--- src/rtl/nibble_program_loader.sv ---
// nibble_program_loader
// Program-memory front end for the NibbleBuddy core. A byte stream on a
// valid/ready handshake fills a DEPTH x INSTR_W instruction memory. Any unused
// tail is zero-filled with NOPs. The core is held in reset until the image is
// complete. Instructions are then served combinationally from program_counter.
//
// Optional feature: define LOADER_CHECKSUM_EN to add a checksum byte after the
// last program byte. This adds the CHECK state, the ERROR state and the running
// sum register. Without it, load_error is tied low.
module nibble_program_loader #(
    parameter int DEPTH   = 32,
    parameter int INSTR_W = 8
) (
    input  logic                     clk,
    input  logic                     reset,
    input  logic                     load_valid,
    input  logic [INSTR_W-1:0]       load_byte,
    input  logic                     load_last,
    output logic                     load_ready,
    input  logic                     reload,
    input  logic [$clog2(DEPTH)-1:0] program_counter,
    output logic [INSTR_W-1:0]       instruction,
    output logic                     cpu_reset,
    output logic                     loaded,
    output logic                     load_error
);

    localparam int              AW        = $clog2(DEPTH);
    localparam logic [AW-1:0]   LAST_ADDR = AW'(DEPTH - 1);

`ifdef LOADER_CHECKSUM_EN
    typedef enum logic [2:0] {LOAD, CHECK, FILL, RUN, ERROR} state_t;
`else
    typedef enum logic [1:0] {LOAD, FILL, RUN} state_t;
`endif

    state_t               state;
    state_t               state_next;
    logic [AW-1:0]        wr_ptr;
    logic [AW-1:0]        wr_ptr_next;
    logic                 mem_we;
    logic [INSTR_W-1:0]   mem_wdata;
    logic [INSTR_W-1:0]   mem [DEPTH];

`ifdef LOADER_CHECKSUM_EN
    logic [INSTR_W-1:0]   sum;
    logic [INSTR_W-1:0]   sum_next;
    logic [INSTR_W-1:0]   sum_check;
`endif

    // State, write pointer and running sum; reset returns to an empty LOAD.
    always_ff @(posedge clk) begin
        // NOTE: non-blocking assignments here so every register samples the
        // pre-edge values produced by the combinational block below.
        if (reset) begin
            state  <= LOAD;
            wr_ptr <= '0;
`ifdef LOADER_CHECKSUM_EN
            sum    <= '0;
`endif
        end else begin
            state  <= state_next;
            wr_ptr <= wr_ptr_next;
`ifdef LOADER_CHECKSUM_EN
            sum    <= sum_next;
`endif
        end
    end

    // Instruction memory write port: program bytes during LOAD, NOPs during FILL.
    always_ff @(posedge clk) begin
        // NOTE: the memory array is deliberately not reset; FILL overwrites
        // every address not covered by the program, so stale contents never
        // reach the core.
        if (mem_we && !reset) begin
            mem[wr_ptr] <= mem_wdata;
        end
    end

    // Next-state logic, write control and outputs decoded from the registered state.
    always_comb begin
        // NOTE: every signal driven here gets a default first so no path
        // through the case statement leaves one unassigned (no latches).
        state_next  = state;
        wr_ptr_next = wr_ptr;
        mem_we      = 1'b0;
        mem_wdata   = load_byte;
        load_ready  = 1'b0;
        cpu_reset   = 1'b1;
        loaded      = 1'b0;
        load_error  = 1'b0;
        instruction = '0;
`ifdef LOADER_CHECKSUM_EN
        sum_next    = sum;
        sum_check   = sum + load_byte;
`endif

        case (state)
            LOAD: begin
                load_ready = 1'b1;
                if (load_valid) begin
                    mem_we      = 1'b1;
                    wr_ptr_next = wr_ptr + 1'b1;
`ifdef LOADER_CHECKSUM_EN
                    sum_next    = sum + load_byte;
`endif
                    // A write to the top address ends the load even without load_last.
                    if (load_last || (wr_ptr == LAST_ADDR)) begin
`ifdef LOADER_CHECKSUM_EN
                        state_next = CHECK;
`else
                        state_next = (wr_ptr == LAST_ADDR) ? RUN : FILL;
`endif
                    end
                end
            end

`ifdef LOADER_CHECKSUM_EN
            CHECK: begin
                load_ready = 1'b1;
                if (load_valid) begin
                    if (sum_check == '0) begin
                        // wr_ptr has wrapped to 0 only after a full-depth program.
                        state_next = (wr_ptr == '0) ? RUN : FILL;
                    end else begin
                        state_next = ERROR;
                    end
                end
            end

            ERROR: begin
                load_error = 1'b1;
            end
`endif

            FILL: begin
                mem_we      = 1'b1;
                mem_wdata   = '0;
                wr_ptr_next = wr_ptr + 1'b1;
                if (wr_ptr == LAST_ADDR) begin
                    state_next = RUN;
                end
            end

            RUN: begin
                cpu_reset   = 1'b0;
                loaded      = 1'b1;
                instruction = mem[program_counter];
                if (reload) begin
                    state_next  = LOAD;
                    wr_ptr_next = '0;
`ifdef LOADER_CHECKSUM_EN
                    sum_next    = '0;
`endif
                end
            end

            default: begin
                state_next  = LOAD;
                wr_ptr_next = '0;
            end
        endcase
    end

endmodule

--- config.mk ---
export PLATFORM = asap7
export DESIGN_NAME = nibble_program_loader
export DESIGN_NICKNAME = d
export VERILOG_FILES = /design/src/rtl/nibble_program_loader.sv
export SDC_FILE = /design/constraint.sdc
export NUM_CORES = 1
export LEC_CHECK = 0
export BUFFER_PORTS_ARGS = -buffer_cell BUFx4_ASAP7_75t_R
export CAP_MARGIN = 20
export CORE_MARGIN = 1
export CORE_UTILIZATION = 30
export CORNER = TC
export DETAILED_ROUTE_END_ITERATION = 16
export GPL_TIMING_DRIVEN = 0
export HOLD_SLACK_MARGIN = 10.0
export PLACE_DENSITY_LB_ADDON = 0.12
export SYNTH_ARGS = -nofsm -noshare
export SYNTH_HDL_FRONTEND = slang
export SYNTH_SLANG_ARGS = --single-unit
--- constraint.sdc ---
# times in ps, capacitances in fF
create_clock -name clk -period 350 [get_ports clk]
set_input_delay 35 -clock clk [delete_from_list [all_inputs] [get_ports clk]]
set_output_delay 35 -clock clk [all_outputs]
set_load 10 [all_outputs]
Word level (Yosys, flattened, before mapping)
Memories as Yosys holds them, arrays and structs flattened.
Cells that the tools add are included.
- $add $sub $neg: 1
- multiply operators: 0
- divide/modulo/power cells: 0
- magnitude comparators: 0
- eq/ne operators: 7
- shifts and indexed selects: 0
- muxes and demuxes: 18
- bitwise logic cells: 0
- reduce and logical (&&, ||, !) cells: 6
- operators with widths (cell ; number):
    $mux W8 ; 2
    $pmux W5 S3 ; 1
    $mux W2 ; 5
    $mux W5 ; 2
    $ne A2 B2 Y1 const B ; 4
    $mux W1 ; 6
    $pmux W2 S3 ; 1
    $add A5 B1 Y5 const B ; 1
    $eq A5 B5 Y1 const B ; 1
    $reduce_and A4 Y1 ; 1
    $eq A2 B1 Y1 const B ; 1
    $eq A2 B2 Y1 const B ; 1
    $logic_not A2 Y1 ; 1
    $pmux W1 S2 ; 1
    $reduce_and A2 Y1 ; 1
    $logic_and A1 B1 Y1 ; 1
    $logic_not A1 Y1 ; 1
    $logic_or A1 B1 Y1 ; 1
- register bits after elaboration: 7
- latch bits: 0
- bits in writable memories: 256
- ROM bits: 0
- input port bits: 18
- output and inout port bits: 12
- logic and storage cells: 35
- memories kept: 1
- memory list (memory ; words ; width ; rd ports ; clocked after memory_dff ; write ports ; RTL line ; source):
    mem ; 32 ; 8 ; 1 ; 0 ; 1 ; 43 ; logic [INSTR_W-1:0] mem [DEPTH];

Longest topological paths before layout
Gate-level depths: netlist of the first run.
- word-level depth: 5
- depth in mapped cells: 8
- gate-level depth less buffers: 5

Worst setup path after synthesis of the first run
Ideal clock, no wire load.
- kind: register to register
- start point: register wr_ptr[4]
- end point: memory mem[6][5]
- setup time: 18.0 ps
- arrival time: 253.2 ps
- data required time: 332.0 ps
- path slack: 78.8 ps
- cell stages (with the launch flop): 8
- path buffers: 2
- period minus slack after synthesis: 271.2 ps
- cell sequence: DFFHQNx1 INVx1 OR3x1 OR4x1 BUFx3 BUFx6f NAND2x1 OA21x2
- RTL lines (element ; RTL line ; source):
    start, declared ; 39 ; logic [AW-1:0] wr_ptr;
    start signal, assigned ; 63 ; wr_ptr <= wr_ptr_next;
    end, declared ; 43 ;
Straight into the memory's write port.

Worst setup path after layout of the first run
- start point: input port program_counter[1]
- end point: output port instruction[3]
- longest elaborated chain between the ends: 2
- ends and longest elaborated chain (element ; RTL line ; source):
    start, declared ; 21 ; input logic [$clog2(DEPTH)-1:0] program_counter,
    $mem_v2 Z32 W8 ; n/a ;
    $mux W8 ; 98 ; case (state)
    end, declared ; 22 ; output logic [INSTR_W-1:0] instruction,
No other way between the ends.

==> reports/qor.csv, run 1 <==
stage,metric,value,unit
floorplan,ios,30,
floorplan,dieWidth,27.0,µm
layout,area_growth,10.3,%
pwr,max-vdd-ir-drop,3.12,mV
timing,min_period,365,ps
synth,ys_seq_elements,263,
synth,ys_async_sr_fraction,0,
min_path,hold_class,input port to register,
timing,relSlewSlack,0.680,
pwr,power,2.30,mW
outcome,violations,negative setup slack,
floorplan,die_y,27.0,µm
drt,routed-via-count,13200,
placement,gp_congestion,0.568,
clock_network,clkTransAtPathRegs,18,ps
timing,worst_pin_slew,102,ps
floorplan,start_util,0.303,
timing,fin_ws,-14.7,ps
setup_path,critPathRequiredTime,315,ps
timing,final-setup-viol-count,8,
synth,synth_flop_cell,DFFHQNx1,
global_routing,grt_max_degree,24,
clock_network,clk_latency,87,ps
synth,synth_fp_nets,1475,
clock_network,clockBufferDepth,3,
outcome,outcome,"complete, but fails checks",
placement,numPortBuffers,27,
layout,n_antenna_cell,0,
synth,synthTopCellsByArea,"DFFHQNx1 (41%), NAND2x1 (17%), OA21x2 (15%)",
layout,final_cell_mix,"NAND2x1 (360), OA21x2 (275), DFFHQNx1 (263)",
timing,finalClockSkew,8.13,ps
synth,syn_area_per_cell,0.129,µm²
pwr,switching_share,0.275,
floorplan,dieArea,730,µm²
clock_network,numCtsBuffers,17,
clock_network,cts_tree,built,
setup_path,worstSetupEndpointType,output pin,
synth,yosysSeqAreaShare,0.409,
drt,detail_route.wl_per_cell,3.09,µm
drt,vias_per_cell,7.57,
synth,ys_types,27,
drt,routed_wirelength,5.39,mm
synth,synth_top_area_cell,DFFHQNx1,
timing,setup-tns-final,-73.4,ps
floorplan,fp-row-count,92,
drt,drtIter0Drc,233,
timing,layout_worst_path_cycle_share,1.04,
clock_network,cts-root-buf,BUFx8,
layout,final_area,207,µm²
pwr,p_comb_frac,0.206,
synth,synthCells,1457,
global_routing,grt.total_usage,0.0867,
pwr,intPower,1.66,mW
setup_path,path_max_fanout,10,
timing,finalHoldViolCount,0,
job,max_cap_violations,0,
layout,final_common_cell,NAND2x1,
global_routing,grt_pass1_vias,11600,
setup_path,critPathLaunchType,input port,
synth,synth.top_cell.area_share,0.409,
layout,final_layout_size_suffix_gt1_frac,0.442,
timing,fmax,2.74,GHz
drt,drc_errors,0,
layout,nets,1569,
drt,drt_pre_antenna_iters,4,
synth,ys_warn_count,1,
clock_network,clock_sinks,263,
pwr,clock_power_share,0.309,
pwr,pwr-share-seq,0.485,
drt,ant_nets,0,
global_routing,grt_pass1_wl,7.61,mm
clock_network,cts-htree-levels,1,
pwr,p_leak,182,nW
synth,synth_area,188,µm²
placement,dp_hpwl,3.88,mm
timing,final_max_slew_viol_count,0,
setup_path,cp.arrival,330,ps
setup_path,crit_type,input port to output pin,
floorplan,core-area,620,µm²
placement,placed_area,196,µm²
timing,rsz0062_at_grt,true,
global_routing,grt-ovfl-total,0,
pwr,p_per_area,11100,mW/mm²
pwr,p_sw,631,µW
-- layout make-up --
type	instances	area, µm²
inverters	92	4.14
tie cells	1	0.0437
multi-input cells	962	93.8
repair buffers	75	7.09
flip-flops and latches	263	76.7
well taps	184	5.37
fillers	3048	413
plain buffers	139	13.0
clock inverters	5	0.700
clock buffers	24	6.09
-- flip-flops by register name (all words and copies together), names as in the netlist --
register and count:
mem 256, wr_ptr 5, state 2
-- cells in the mapped netlist, drive strengths merged (8+ instances only) --
cell type / count
INV: 92
OAI21: 35
OR3: 40
NOR2: 16
OR2: 37
AO21: 24
OA211: 86
OR4: 32
AO33: 8
AND2: 23
AND3: 11
BUF: 139
OA21: 275
AO222: 8
NAND2: 360
DFFHQN: 263
-- stage by stage --
step	setup WS, ps	utilization	instances	hold WS [ps]
floorplan	78.8	-	1457	29.7
CTS	-13.6	0.333	1736	11.3
global route	-20.4	0.334	1745	13.2
detailed placement	-22.5	0.316	1668	58.2
global placement	-23.8	0.316	1668	58.2
finish	-14.7	0.334	1745	15.0
-- layer usage --
| metal | vias up | global-route usage | routed length (µm) |
|---|---|---|---|
| M1 | 5033 | - | - |
| M2 | 7644 | 0.224 | 2500 |
| M3 | 480 | 0.172 | 2560 |
| M4 | 48 | 0.0160 | 268 |
| M5 | 2 | 0.00789 | 61 |
| M6 | 0 | 0 | 0 |
| M7 | - | 0 | 0 |
-- worst paths after layout --
| path | depth (start not counted) | slack, ps | endpoint | startpoint |
|---|---|---|---|---|
| max | 8 | -15 | instruction[3] | program_counter[1] |
| min | 3 | 15 | mem[0][5] | load_byte[5] |
| max reg2reg | 7 | 25 | mem[9][6] | wr_ptr[0] |
| min reg2reg | 2 | 65 | mem[9][4] | mem[9][4] |
-- power by group through the flow --
stage	combinational (mW)	sequential, mW	clock [mW]
2_1_floorplan	0.376	1.13	0
3_3_place_gp	0.444	1.14	0
3_5_place_dp	0.445	1.14	0
4_1_cts	0.467	1.12	0.719
5_1_grt	0.494	1.12	0.744
6_report	0.473	1.11	0.709
-- repair_timing --
action | 4_1_cts | 5_1_grt
hold endpoints to repair | 17 | 0
hold buffers | 15 | 0
setup buffers | 24 | 9
setup endpoints to repair | 8 | 8
resized for setup | 16 | 3
gates cloned | 0 | 0
pin swaps | 22 | 11
-- worst max-delay path: stages --
cell and delay, ps:
BUFx4 28, BUFx2 38, BUFx2 45, OA211x2 41, OA21x2 25, OR3x1 40
OA211x2 41, BUFx6f 26
-- cells by family after synthesis --
kind of cell,synth area share
flip-flops,0.409
AO/OA/AOI/OAI,0.254
buffers and inverters,0.0914
AND/OR/NAND/NOR,0.245
other,0.000233
Note: power is estimated with default switching activity, not from simulation.
==> run 2, diff against run 1 <==
PLACE_DENSITY = 0.46   (was not set)
PLACE_DENSITY_LB_ADDON = not set   (was 0.12)
==> run 2 against run 1 <==
Compared with the run above:
- the flow still finishes with violations (negative setup slack)
- worst setup slack better by 4.1 ps
- sequential power hardly changed
- via count rose by 0.84%
- critical path type is now register to output pin
==> reports/qor.csv, run 2 (synthesized netlist as in run 1, its figures left out) <==
stage,metric,value,unit
outcome,outcome,"complete, but fails checks",
outcome,violations,negative setup slack,
layout,largestRegisters,"mem x256, wr_ptr x5, state x2",
timing,finalClockSkew,9.36,ps
setup_path,crit_family,compound AO/OA/AOI/OAI gates,
floorplan,core-area,620,µm²
layout,n_antenna_cell,0,
layout,nFillCells,3004,
timing,fmax,2.77,GHz
drt,wl_m4,268,µm
setup_path,critPathLaunchType,register,
setup_path,cp-startpoint,mem[27][1],
setup_path,crit_top_cell,OA211x2,
timing,relSlewSlack,0.694,
layout,largest_reg_flops,256,
layout,final_common_cell,NAND2x1,
global_routing,grt_max_degree,22,
setup_path,critical-path-max-stage-delay,60,ps
layout,final_layout_size_suffix_gt1_frac,0.440,
drt,detail_route.wl_per_cell,3.04,µm
timing,rsz0062_at_grt,true,
setup_path,cp.arrival,326,ps
job,max_cap_violations,0,
timing,fin_ws,-10.6,ps
drt,m2_length,2.42,mm
setup_path,cp_cell_sequence,"NAND2x1, OA211x2, OA21x2, OR3x1, OA211x2, BUFx6f",
min_path,hold_class,input port to register,
global_routing,grt_pass1_wl,7.46,mm
min_path,hold_depth,5,
setup_path,worstSetupEndpointType,output pin,
floorplan,ios,30,
setup_path,critPathRequiredTime,315,ps
setup_path,reg2reg_to,mem[20][5],
clock_network,clockBufferDepth,3,
global_routing,grt_pass1_vias,11300,
clock_network,cts-htree-levels,1,
pwr,p_per_area,11200,mW/mm²
timing,layout_worst_path_cycle_share,1.03,
setup_path,worst-path-buf-inv,1,
pwr,p_leak,182,nW
drt,routed-via-count,13300,
placement,dp.cells,1668,
setup_path,crit_type,register to output pin,
timing,holdWs,16.2,ps
layout,final_util,0.333,
drt,drtIter0Drc,290,
layout,final_cell_mix,"NAND2x1 (360), OA21x2 (275), DFFHQNx1 (263)",
setup_path,path_max_fanout,2,
setup_path,cp_slowest_cell,DFFHQNx1,
drt,vias_per_cell,7.65,
drt,ant_nets,0,
drt,routed_wirelength,5.30,mm
setup_path,r2r_cells,7,
floorplan,dieArea,730,µm²
clock_network,clk_latency,90,ps
timing,final_max_slew_viol_count,0,
timing,finalHoldViolCount,0,
drt,drt_pre_antenna_iters,4,
min_path,hold_end,wr_ptr[0],
placement,numPortBuffers,27,
min_path,min-delay-start,reset,
clock_network,cts-root-buf,BUFx8,
global_routing,grt.total_usage,0.0849,
pwr,max-vdd-ir-drop,3.80,mV
clock_network,cts_tree,built,
layout,area_growth,10.1,%
timing,final-setup-viol-count,8,
clock_network,numCtsBuffers,17,
floorplan,die_y,27.0,µm
floorplan,fp-row-count,92,
drt,m3_length,2.55,mm
floorplan,dieWidth,27.0,µm
clock_network,clock_sinks,263,
timing,worst_pin_slew,97.9,ps
setup_path,rrSetupSlack,14,ps
layout,final_cells,1740,
clock_network,clkTransAtPathRegs,18,ps
setup_path,r2r_start,wr_ptr[0],
placement,gp_congestion,0.582,
floorplan,start_util,0.303,
layout,regMostFlops,mem,
drt,highest_layer,M5,
layout,nets,1563,
timing,min_period,361,ps
drt,drc_errors,0,
placement,dp_hpwl,3.83,mm
global_routing,grt-ovfl-total,0,
run 2: how the worst max path moves through the flow:
stage / to / slack [ps] / cells after the start
final: instruction[1] / -11 / 6
after global routing: instruction[1] / -20 / 6
after CTS: instruction[1] / -14 / 6
after detailed placement: instruction[3] / -18 / 8
after global placement: instruction[3] / -17 / 8
after floorplan: mem[6][5] / 79 / 7
run 2: worst register-to-register path, delay by kind of cell (launching register included):
family / cells / stage delay [ps]
buffers and inverters: 4 / 158
flip-flops: 1 / 72
AND/OR/NAND/NOR: 2 / 64
AO/OA/AOI/OAI: 1 / 23
run 2: timing repair:
| action | CTS | global route |
|---|---|---|
| gates resized for setup | 17 | 1 |
| pin swaps | 22 | 16 |
| hold endpoints to repair | 22 | 0 |
| setup buffers | 15 | 10 |
| gates cloned | 0 | 0 |
| hold buffers | 17 | 0 |
| setup endpoints to repair | 8 | 8 |
run 2: area by class of cell:
cell class | count | area (µm²) | share of cell area
Clock buffer | 28 | 6.69 | 0.0324
Sequential cell | 263 | 76.7 | 0.371
Timing Repair Buffer | 69 | 6.53 | 0.0316
Clock inverter | 2 | 0.248 | 0.00120
Inverter | 92 | 4.13 | 0.0200
Buffer | 139 | 13.0 | 0.0631
Multi-Input combinational cell | 962 | 93.8 | 0.454
Tap cell | 184 | 5.37 | 0.0260
Tie cell | 1 | 0.0437 | 0.000212
run 2: power breakdown:
group	switching (mW)	internal, mW	total, mW	leakage (nW)
combinational	0.205	0.265	0.470	111
sequential	0.0878	1.03	1.12	60.3
clock	0.336	0.398	0.734	10.5
run 2: routing by layer:
metal,GRT usage,vias up
M7,0,-
M6,0,0
M5,0.00750,0
M4,0.0128,53
M3,0.171,539
M2,0.220,7704
M1,-,5022
run 2: per-stage QoR:
step           area (µm²)  power [mW]  setup TNS [ps]  setup slack [ps]
5_1_grt               207        2.38            -132             -20.4
3_5_place_dp          196        1.59            -117             -17.6
6_report              207        2.32           -56.6             -10.6
4_1_cts               206        2.32           -89.8             -14.1
3_3_place_gp          196        1.59            -118             -17.4
2_1_floorplan         188        1.51               0              78.8
==> run 3, diff against run 2 <==
MAX_ROUTING_LAYER = M5   (was not set)
==> run 3 against run 2 <==
Compared with the run above:
- the flow still finishes with violations (negative setup slack)
- worst setup slack improved by 0.14 ps
- sequential power about the same
- sequential cell count unchanged
- wire length about the same
- non-clock buffer count increased by 1
- critical endpoint is now instruction[6]
- largest cell class unchanged
==> reports/qor.csv, run 3 (synthesized netlist as in run 1, its figures left out) <==
stage,metric,value,unit
pwr,max-vdd-ir-drop,3.78,mV
timing,layout_worst_path_cycle_share,1.03,
layout,final_cell_mix,"NAND2x1 (360), OA21x2 (275), DFFHQNx1 (263)",
timing,min_period,360,ps
clock_network,clk_latency,89,ps
global_routing,grt_pass1_vias,11300,
timing,rsz0062_at_grt,true,
layout,nFillCells,3008,
layout,regMostFlops,mem,
timing,relSlewSlack,0.708,
outcome,violations,negative setup slack,
clock_network,clock_sinks,263,
drt,routed_wirelength,5.29,mm
global_routing,grt.total_usage,0.110,
clock_network,cts_tree,built,
drt,drt_pre_antenna_iters,4,
timing,setup-tns-final,-60.2,ps
placement,placed_area,196,µm²
drt,detail_route.wl_per_cell,3.04,µm
layout,area_growth,10.1,%
layout,multi_input_area,93.8,µm²
floorplan,fp-row-count,92,
timing,worst_pin_slew,93.4,ps
timing,final-setup-viol-count,8,
layout,n_antenna_cell,0,
layout,final_layout_size_suffix_gt1_frac,0.440,
timing,finalClockSkew,9.27,ps
job,max_cap_violations,0,
drt,drtIter0Drc,324,
placement,numPortBuffers,27,
floorplan,dieWidth,27.0,µm
global_routing,grt_max_degree,22,
drt,vias_per_cell,7.62,
setup_path,critPathRequiredTime,315,ps
drt,drc_errors,0,
placement,gp_congestion,0.635,
setup_path,cp.arrival,325,ps
outcome,outcome,"complete, but fails checks",
min_path,hold_class,input port to register,
timing,fin_ws,-10.4,ps
clock_network,cts-htree-levels,1,
clock_network,numCtsBuffers,17,
setup_path,crit_type,input port to output pin,
layout,nets,1564,
timing,final_max_slew_viol_count,0,
pwr,power,2.32,mW
setup_path,worstSetupEndpointType,output pin,
floorplan,start_util,0.303,
layout,final_area,207,µm²
timing,fmax,2.77,GHz
floorplan,ios,30,
layout,final_common_cell,NAND2x1,
setup_path,path_max_fanout,10,
layout,largest_reg_flops,256,
pwr,p_leak,182,nW
floorplan,dieArea,730,µm²
global_routing,grt-ovfl-total,0,
drt,ant_nets,0,
layout,largestRegisters,"mem x256, wr_ptr x5, state x2",
floorplan,core-area,620,µm²
setup_path,critPathLaunchType,input port,
timing,finalHoldViolCount,0,
placement,dp_hpwl,3.83,mm
pwr,p_per_area,11200,mW/mm²
clock_network,clkTransAtPathRegs,18,ps
clock_network,cts-root-buf,BUFx8,
clock_network,clockBufferDepth,3,
layout,seq_area,76.7,µm²
drt,routed-via-count,13300,
floorplan,die_y,27.0,µm
global_routing,grt_pass1_wl,7.46,mm
==> run 3: layer usage <==
layer,vias to the layer above,share of wire,wire [µm],GRT usage
M7,-,0,0,-
M6,0,0,0,-
M5,0,0.012,61,0.00783
M4,48,0.046,246,0.0112
M3,509,0.48,2530,0.170
M2,7681,0.46,2450,0.221
M1,5024,-,-,-
==> run 3: worst max-delay path, stage by stage <==
cell     delay, ps
BUFx4           28
BUFx2           38
BUFx2           43
OA211x2         42
OA21x2          27
OR3x1           36
OA211x2         39
BUFx6f          26
==> run 3: cell type report <==
class                           instances  share of cell area
Tap cell                              184              0.0260
Multi-Input combinational cell        962               0.454
Inverter                               92              0.0200
Sequential cell                       263               0.371
Timing Repair Buffer                   70              0.0320
Tie cell                                1            0.000212
Clock inverter                          2             0.00120
Clock buffer                           28              0.0324
Buffer                                139              0.0631
==> run 3: through the flow <==
step	setup slack, ps	util	hold slack, ps	cells
2_1_floorplan	78.8	-	29.7	1457
3_3_place_gp	-17.4	0.316	57.2	1668
3_5_place_dp	-17.7	0.316	57.8	1668
4_1_cts	-14.2	0.332	12.7	1730
5_1_grt	-20.9	0.333	15.5	1741
6_report	-10.4	0.333	16.8	1741
==> run 3: path summary, 6_finish.rpt <==
check	start	endpoint	slack (ps)	depth (start not counted)
worst max-delay path	program_counter[1]	instruction[6]	-10	8
worst max register to register	wr_ptr[0]	mem[25][6]	17	7
worst min-delay path	reset	wr_ptr[0]	17	5
worst min register to register	mem[1][6]	mem[1][6]	65	2
==> run 3: power by group <==
group | internal (mW) | total [mW] | switching [mW]
registers | 1.03 | 1.11 | 0.0876
logic | 0.266 | 0.471 | 0.206
clock network | 0.398 | 0.733 | 0.335
total | 1.69 | 2.32 | 0.628
==> run 3: what timing repair did <==
action                                  in CTS  in global routing
resized for setup                           17                  1
endpoints found under the hold margin       22                  0
hold buffers                                17                  0
setup buffers                               15                 11
pin swaps                                   22                 15
endpoints found under the setup margin       8                  8
